## src/rtl/pipe_reg_nbit.sv

```systemverilog
// -----------------------------------------------------------------------------
// pipe_reg_nbit
//
// Parametrised multi-stage register pipeline with per-stage valid tracking,
// clock enable (stall) and synchronous flush. It retimes bus address/data/
// control bundles across clock-edge boundaries so that flip-flops do not have
// to be chained by hand.
//
// Each stage holds {valid, data}. When the pipe advances, data and valid shift
// together unconditionally. A bubble (valid = 0) carries its data field along
// with it, so Q always shows the last stage's data, whether or not it is valid.
//
// Parameters
//   busWidth     data bits per stage (>= 1)
//   DEPTH        number of register stages (>= 1, 0 is rejected at elaboration)
//   RESET_VALUE  data value loaded into every stage on reset and on flush
//
// Ports
//   clk        in   1                rising-edge system clock
//   reset_n    in   1                asynchronous active-low reset
//   en         in   1                advance enable, 0 = every stage holds
//   flush      in   1                synchronous clear of all stages (beats en)
//   D          in   busWidth         input data
//   D_valid    in   1                input data qualifier
//   Q          out  busWidth         data of the last stage
//   Q_valid    out  1                valid of the last stage
//   occupancy  out  clog2(DEPTH+1)   number of stages holding valid data
//
// Build option
//   PIPE_OCCUPANCY_EN  when defined, the occupancy port and its counter are
//                      present. When undefined, both are absent and all other
//                      behaviour is the same.
//
// Priority at each rising edge: reset_n low > flush > en > hold.
// -----------------------------------------------------------------------------
module pipe_reg_nbit #(
    parameter int unsigned          busWidth    = 8,
    parameter int unsigned          DEPTH       = 2,
    parameter logic [busWidth-1:0]  RESET_VALUE = '0
) (
    input  logic                    clk,
    input  logic                    reset_n,
    input  logic                    en,
    input  logic                    flush,
    input  logic [busWidth-1:0]     D,
    input  logic                    D_valid,
    output logic [busWidth-1:0]     Q,
    output logic                    Q_valid
`ifdef PIPE_OCCUPANCY_EN
    ,
    output logic [$clog2(DEPTH+1)-1:0] occupancy
`endif
);

    // A zero-depth pipe has no last stage to drive Q from.
    if (DEPTH < 1) begin : g_depth_check
        $error("pipe_reg_nbit: DEPTH must be at least 1");
    end

    // -------------------------------------------------------------------------
    // Stage storage. Index 0 is the entry stage, index DEPTH-1 drives Q.
    // -------------------------------------------------------------------------
    logic [busWidth-1:0] stage_data [DEPTH];
    logic [DEPTH-1:0]    stage_valid;

    always_ff @(posedge clk or negedge reset_n) begin
        if (!reset_n) begin
            for (int i = 0; i < DEPTH; i++) begin
                stage_data[i] <= RESET_VALUE;
            end
            stage_valid <= '0;
        end else if (flush) begin
            // Flush discards whatever is on D this cycle as well.
            for (int i = 0; i < DEPTH; i++) begin
                stage_data[i] <= RESET_VALUE;
            end
            stage_valid <= '0;
        end else if (en) begin
            stage_data[0]  <= D;
            stage_valid[0] <= D_valid;
            // When DEPTH = 1 this loop is empty and the block is a single
            // enabled register with valid.
            for (int i = 1; i < DEPTH; i++) begin
                stage_data[i]  <= stage_data[i-1];
                stage_valid[i] <= stage_valid[i-1];
            end
        end
    end

    // Outputs come straight from the last stage flops; no input reaches them
    // combinationally.
    assign Q       = stage_data[DEPTH-1];
    assign Q_valid = stage_valid[DEPTH-1];

`ifdef PIPE_OCCUPANCY_EN
    // -------------------------------------------------------------------------
    // Occupancy counter. It tracks the popcount of stage_valid by adding what
    // enters and subtracting what leaves on each advance. The counter stays
    // in 0..DEPTH by construction: it can only increment when the last stage
    // is empty, so at least one stage is free.
    // -------------------------------------------------------------------------
    localparam int unsigned OCC_W = $clog2(DEPTH + 1);

    logic [OCC_W-1:0] occ_q;
    logic [OCC_W-1:0] occ_next;

    always_comb begin
        occ_next = occ_q;
        if (D_valid && !stage_valid[DEPTH-1]) begin
            occ_next = occ_q + OCC_W'(1);
        end else if (!D_valid && stage_valid[DEPTH-1]) begin
            occ_next = occ_q - OCC_W'(1);
        end
    end

    always_ff @(posedge clk or negedge reset_n) begin
        if (!reset_n) begin
            occ_q <= '0;
        end else if (flush) begin
            occ_q <= '0;
        end else if (en) begin
            occ_q <= occ_next;
        end
    end

    assign occupancy = occ_q;
`endif

endmodule
```

## config.mk

```make
export PLATFORM = ihp-sg13g2
export DESIGN_NAME = pipe_reg_nbit
export DESIGN_NICKNAME = d
export VERILOG_FILES = /design/src/rtl/pipe_reg_nbit.sv
export SDC_FILE = /design/constraint.sdc
export NUM_CORES = 1
export LEC_CHECK = 0
export ABC_AREA = 1
export BUFFER_PORTS_ARGS = -buffer_cell sg13g2_buf_2
export CORE_AREA = 18 18 81 84
export CTS_CLUSTER_SIZE = 8
export DETAILED_ROUTE_END_ITERATION = 12
export DIE_AREA = 0 0 99 102
export PLACE_DENSITY_LB_ADDON = 0.05
export SLEW_MARGIN = 10
export SYNTH_ARGS = -nofsm -noshare
export SYNTH_HDL_FRONTEND = slang
export SYNTH_SLANG_ARGS = --single-unit
export TNS_END_PERCENT = 20
```

## constraint.sdc

```tcl
create_clock -name clk -period 0.95 [get_ports clk]
set_input_delay 0.0475 -clock clk [delete_from_list [all_inputs] [get_ports clk]]
set_output_delay 0.0475 -clock clk [all_outputs]
set_load 0.05 [all_outputs]
```

==> results of run 1 <==
layer usage:
metal   global-route usage  routed length [um]  up-vias
Metal1                   -                   -      331
Metal2              0.0921                1330      254
Metal3              0.0647                1130        2
Metal4                   0                  22        0
Metal5                   0                   0        -
stage by stage:
stage                     cells  setup WS (ns)  utilization  total power [W]  cell area (um2)
after floorplan              86          0.387            -          0.00115             1520
after global placement      104          0.264        0.413          0.00120             1660
after detailed placement    104          0.232        0.413          0.00120             1660
after CTS                   111          0.342        0.427          0.00147             1710
after global routing        112          0.301        0.431          0.00152             1730
final                       112          0.355        0.431          0.00146             1730
where the power goes:
part	internal, W	switching, W	total, W
Sequential	0.00106	0.0000113	0.00107
Combinational	0.0000408	0.0000697	0.000111
Clock	0.000111	0.000169	0.000280
registers in the layout, indices dropped and copies added (netlist names):
signal       cells
Q                8
stage_data       8
stage_valid      2
cell usage after synthesis, drive strengths merged:
| master | instances | area (um2) |
|---|---|---|
| buf | 12 | 122 |
| dfrbpq | 18 | 882 |
| inv | 1 | 7.26 |
| nand2 | 36 | 334 |
| nand3 | 18 | 163 |
| nor2 | 1 | 10.9 |
cell type report:
| class | count | area [um2] |
|---|---|---|
| flip-flops and latches | 18 | 882 |
| fillers | 267 | 2280 |
| clock buffers | 5 | 45.4 |
| multi-input cells | 55 | 508 |
| inverters | 1 | 7.26 |
| clock inverters | 2 | 10.9 |
| repair buffers | 31 | 276 |
logic make-up (layout without fill, tap and decap cells):
logic type,after synthesis,after routing,share of synthesized area
buf+inv,13,39,0.0848
simple gates,55,55,0.335
flops,18,18,0.581
repair_timing:
| action | in CTS | in global routing |
|---|---|---|
| endpoints found under the hold margin | 0 | 1 |
| hold buffers | 0 | 1 |
| setup endpoints to repair | 0 | 0 |
how the worst max path moves through the flow:
stage / start / end / slack (ns)
2_1_floorplan: en / Q[1] / 0.39
3_3_place_gp: en / Q[6] / 0.26
3_5_place_dp: en / stage_data[12] / 0.23
4_1_cts: Q[2] / Q[2] / 0.34
5_1_grt: Q[6] / Q[6] / 0.30
6_report: Q[2] / Q[2] / 0.36
==> out/qor.yml, run 1 <==
status: "complete, no violations"
row_count: 17
setup_viol: 0
p_per_area_nw_per_um2: 844
die_y_um: 102
clkTransAtPathRegs_ns: 0.06
cp_cell_sequence: "buf_2"
final_cell_mix: "28 x buf_2, 20 x nand2_2, 18 x dfrbpq_1, 18 x nand3_1, 16 x nand2_1"
grt_pass1_vias: 662
clock_latency_ns: 0.19
min_period_ns: 0.595
cp.arrival_ns: 0.55
setup_tns_ns: 0
core_area_um2: 4010
num_io_pins: 22
synth.distinct_cells: 9
crit_type: "flop to primary output"
min_to: "stage_valid[0]"
grt_pass1_wl_um: 3970
grt_start_max_net_pins: 9
hold_start: "D_valid"
start_util: 0.379
wl_um: 2480
synth-seq-cells: 18
syn-instance-count: 86
max_freq_mhz: 1680
yosysWarnings: 1
htreeDepth: 2
dpl.hpwl_um: 1840
viasPerCell: 5.24
syn_to_final_growth_pct: 13.9
ir_drop_mv: 3.08
die_w_um: 99
routabilityCongestion: 0.477
drive_above_1_share: 0.446
worst_pin_slew_ns: 0.243
fin_skew_ns: 0.00577
cts_tree: "built"
slew_violations: 0
ys_seq_area_frac: 0.581
cp_slowest_cell: "dfrbpq_1"
crit_path_start_kind: "flop"
place.port_buffers: 21
fin_crit_sh: 0.626
ctsResizeCount: 0
required_ns: 0.90
wl_per_cell_um: 22.1
worstPathMaxFanout: 2
hold_viol: 0
timing.rr.end: "Q[2]"
worstHoldPathCells: 3
ff2ff_path_depth: 2
hp-class: "input port to flop"
vias: 587
p_leak_nw: 148
cts_sinks: 18
n_antenna_cell: 0
rr_startpoint: "stage_data[10]"
path_depth: 1
firstDrtPassIters: 4
path_buf_inv: 1
synth_area_um2: 1520
hold_ws_ns: 0.0186
r2r_slack_ns: 0.48
cp_top_family: "flip-flops"
final_common_cell: "buf_2"
crit_path_end_kind: "primary output"
syn_nets: 99
drv_fanout: 0
antenna_found_initial: 0
grt_use_total: 0.0386
clockBufferDepth: 2
rsz0062_at_grt: "no"
numCtsBuffers: 5
max_slew_margin: 0.903
drv_cap: 0
grt_overflow: 0
postCtsSetupRepairBufs: 0
root_buffer: "buf_2"
max_stage_delay_ns: 0.21
drc: 0
avgSynthCellArea_um2: 17.7
tap_cells: 0
fin_nets: 125
drt_iter0_markers: 42
dieArea_um2: 10100
antenna_left: 0
Note: power is estimated with default switching activity, not from simulation.
==> run 2, diff against run 1 <==
Clock period 0.95 ns to 0.8 ns, I/O delays scaled along.
==> run 2 against run 1 <==
Effect of this change: final area rose by 4.0%; critical endpoint is now stage_data[13]; global-route usage stayed put; worst hold slack got worse by 0.00072 ns; highest routed layer is now Metal3; power grew 20%; final cell count increased by 3.6%; first-iteration DRC count decreased by 81%.
==> out/qor.yml, run 2 (synthesized netlist as in run 1, its figures left out) <==
power_w: 0.00175
cp_slowest_cell: "dlygate4sd3_1"
p_leak_nw: 145
crit_type: "input port to async pin"
hp-class: "input port to flop"
root_buffer: "buf_2"
routabilityCongestion: 0.472
worst_pin_slew_ns: 0.221
cp_cell_sequence: "dlygate4sd3_1, buf_2, buf_1"
register_area_um2: 882
viasPerCell: 5.14
p_per_area_nw_per_um2: 972
min_period_ns: 0.681
ir_drop_mv: 14.3
antenna_found_initial: 0
max_stage_delay_ns: 0.34
syn_to_final_growth_pct: 18.4
path_buf_inv: 3
num-fill-cells: 262
slew_violations: 0
grt_use_total: 0.0386
drive_above_1_share: 0.448
dieArea_um2: 10100
grt_pass1_vias: 647
firstDrtPassIters: 2
stdcell_count: 116
clock_latency_ns: 0.20
drv_fanout: 0
dpl.hpwl_um: 1880
cts_sinks: 18
multi_input_area_um2: 508
fin_skew_ns: 0.0105
clkTransAtPathRegs_ns: 0.06
rsz0062_at_grt: "no"
die_y_um: 102
num_io_pins: 22
max_freq_mhz: 1470
die_w_um: 99
vias: 596
hold_ws_ns: 0.0179
drv_cap: 0
fin_nets: 129
setup_tns_ns: 0
crit_path_end_kind: "async pin"
final_cell_mix: "30 x buf_2, 20 x nand2_2, 18 x dfrbpq_1, 18 x nand3_1, 16 x nand2_1"
cp_top_family: "buffers and inverters"
row_count: 17
placedCellCount: 104
tap_cells: 0
core_area_um2: 4010
drc: 0
place.port_buffers: 21
setup_viol: 0
clockBufferDepth: 2
cts_tree: "built"
hold_viol: 0
grt_pass1_wl_um: 3980
crit_path_start_kind: "input port"
postCtsSetupRepairBufs: 0
wl_per_cell_um: 21.8
cp.arrival_ns: 0.69
start_util: 0.379
final_common_cell: "buf_2"
status: "complete, no violations"
drt_iter0_markers: 8
worstPathMaxFanout: 8
grt_overflow: 0
wl_um: 2530
htreeDepth: 2
grt_start_max_net_pins: 9
required_ns: 0.81
n_antenna_cell: 0
fin_crit_sh: 0.851
max_slew_margin: 0.912
antenna_left: 0
numCtsBuffers: 5
## run 2: cell types whose count changed in the layout (fill, tap and decap cells not counted), sizes merged
cell and delta:
dlygate4sd3 +4
## run 2: worst paths after layout
path                            cells after the start             end  slack, ns           start
worst max-delay path                                3  stage_data[13]       0.12         reset_n
worst min-delay path                                3   stage_data[8]       0.02            D[0]
worst max register to register                      2            Q[2]       0.32  stage_data[10]
worst min register to register                      2            Q[5]       0.29            Q[5]
max in group clk                                    1         Q_valid       0.21  stage_valid[1]
min in group asynchronous                           2            Q[0]       0.39         reset_n
## run 2: cell type report
cell class / instances / area share
Clock inverter: 2 / 0.00605
Sequential cell: 18 / 0.490
Timing Repair Buffer: 35 / 0.192
Multi-Input combinational cell: 55 / 0.283
Inverter: 1 / 0.00404
Clock buffer: 5 / 0.0252
## run 2: where the power goes
group	switching (W)	internal (W)
logic	0.0000835	0.0000599
clock network	0.000203	0.000132
registers	0.0000138	0.00126
## run 2: timing repair
item | CTS | global route
endpoints found under the hold margin | 0 | 5
hold buffers | 0 | 5
resized for setup | 0 | 0
endpoints found under the setup margin | 0 | 0
## run 2: metrics by stage
| step | utilization | instance area (um2) | setup WS [ns] |
|---|---|---|---|
| CTS | 0.428 | 1720 | 0.196 |
| finish | 0.448 | 1800 | 0.119 |
| detailed placement | 0.414 | 1660 | 0.127 |
| floorplan | - | 1520 | 0.245 |
| global route | 0.448 | 1800 | 0.0669 |
| global placement | 0.414 | 1660 | 0.164 |
## run 2: worst reg2reg max path, stage by stage, from the launching register on
cell      delay (ns)
dfrbpq_1        0.21
nand3_1         0.11
nand2_2         0.05
## run 2: routing by layer
layer	vias to the layer above	share of wire	wire, um	global-route usage
Metal1	339	-	-	-
Metal2	257	0.55	1390	0.0907
Metal3	0	0.45	1130	0.0658
Metal4	0	0	0	0
Metal5	-	0	0	0
==> run 3, diff against run 2 <==
Settings changed: CORE_AREA 18 18 81 84 to 20 20 83 86, CTS_BUF_LIST set to sg13g2_buf_4, DIE_AREA 0 0 99 102 to 0 0 103 106.
==> run 3 against run 2 <==
Effect of this change: final cell count fell by 4.3%; first-iteration DRC count rose to 2.9 times the previous value; utilization grew 1.3 points; clock-buffer cell count is the same; clock skew shrank 0.0067 ns; worst hold slack better by 0.0096 ns; power is 5.8% higher; die area up 8.1%; highest routed layer unchanged.
==> out/qor.yml, run 3 (synthesized netlist as in run 1, its figures left out) <==
status: "complete, no violations"
drive_above_1_share: 0.450
final_util: 0.461
hold_viol: 0
firstDrtPassIters: 3
dieArea_um2: 10900
ir_drop_mv: 10.9
slew_violations: 0
pwr-share-seq: 0.690
grt_pass1_wl_um: 4140
final_common_cell: "buf_2"
final_cell_mix: "23 x buf_2, 20 x nand2_2, 18 x dfrbpq_1, 18 x nand3_1, 16 x nand2_1"
wl_per_cell_um: 22.6
core_area_um2: 3770
power_frac_comb: 0.069
required_ns: 0.76
p_int_w: 0.00154
min_period_ns: 0.574
place_area_um2: 1660
max_slew_margin: 0.922
rsz0062_at_grt: "no"
worst_pin_slew_ns: 0.196
start_util: 0.402
grt_pass1_vias: 689
htreeDepth: 2
grt_overflow: 0
max_stage_delay_ns: 0.20
numCtsBuffers: 5
clkPwrFrac: 0.241
routabilityCongestion: 0.513
crit_path_start_kind: "flop"
cp.arrival_ns: 0.53
cp_slowest_cell: "dfrbpq_1"
clkTransAtPathRegs_ns: 0.04
fin_nets: 124
place.port_buffers: 21
crit_type: "flop to primary output"
grt_use_total: 0.0363
row_count: 16
hp-class: "input port to flop"
clock_latency_ns: 0.18
setup_tns_ns: 0
n_antenna_cell: 0
viasPerCell: 5.23
fin_crit_sh: 0.717
antenna_left: 0
die_w_um: 103
netSwitchingPower_w: 0.000304
sw_frac_of_total: 0.164
cts_sinks: 18
cts_tree: "built"
wl_um: 2510
postCtsSetupRepairBufs: 0
ctsResizeCount: 0
tap_cells: 0
clockBufferDepth: 2
drc: 0
hold_buffers: 0
p_per_area_nw_per_um2: 1060
setup_viol: 0
fin_skew_ns: 0.00377
cp_cell_sequence: "buf_2"
dpl.hpwl_um: 1960
hold_ws_ns: 0.0275
worstPathMaxFanout: 2
power_w: 0.00185
max_freq_mhz: 1740
cp_top_family: "flip-flops"
antenna_found_initial: 0
drt_iter0_markers: 23
crit_path_end_kind: "primary output"
drv_fanout: 0
vias: 580
grt_start_max_net_pins: 9
path_buf_inv: 1
num_io_pins: 22
p_leak_nw: 138
root_buffer: "buf_4"
final_cell_area_um2: 1740
die_y_um: 106
drv_cap: 0
syn_to_final_growth_pct: 14.6
-- run 3: cell count changes in the layout (fill, tap and decap cells not counted) --
cell / change
buf_1: +2
buf_2: -7
buf_4: +5
dlygate4sd3_1: -5
-- run 3: worst min-delay path, stage by stage --
cell	delay (ns)
buf_2	0.06
nand3_1	0.04
nand2_1	0.04
-- run 3: final timing paths --
check | to | depth (start not counted) | startpoint | slack (ns)
worst min-delay path | stage_data[13] | 3 | D[5] | 0.03
worst min register to register | Q[5] | 2 | Q[5] | 0.29
max in group asynchronous | stage_data[8] | 2 | reset_n | 0.53
min in group asynchronous | Q[0] | 1 | reset_n | 0.09
worst max-delay path | Q[1] | 1 | Q[1] | 0.23
worst max register to register | Q[6] | 2 | stage_data[14] | 0.30
-- run 3: routing by layer --
layer   global-route usage  routed length (um)  share of wire
Metal2              0.0795                1220           0.49
Metal3              0.0671                1290           0.51
Metal4                   0                   0              0
Metal5                   0                   0              0
-- run 3: layout make-up --
cell class | instances | area (um2)
Sequential cell | 18 | 882
Inverter | 1 | 7.26
Multi-Input combinational cell | 55 | 508
Timing Repair Buffer | 30 | 259
Clock buffer | 5 | 72.6
Clock inverter | 2 | 10.9
Fill cell | 229 | 2030
-- run 3: through the flow --
stage	std cells	setup WS, ns
floorplan	86	0.245
global placement	104	0.183
detailed placement	104	0.171
CTS	111	0.213
global route	111	0.180
finish	111	0.226
-- run 3: power by group through the flow --
stage	logic (W)	registers (W)	clock network, W
5_1_grt	0.000142	0.00128	0.000485
6_report	0.000128	0.00128	0.000445
3_5_place_dp	0.000131	0.00129	0
4_1_cts	0.000131	0.00128	0.000457
2_1_floorplan	0.0000812	0.00129	0
3_3_place_gp	0.000129	0.00129	0
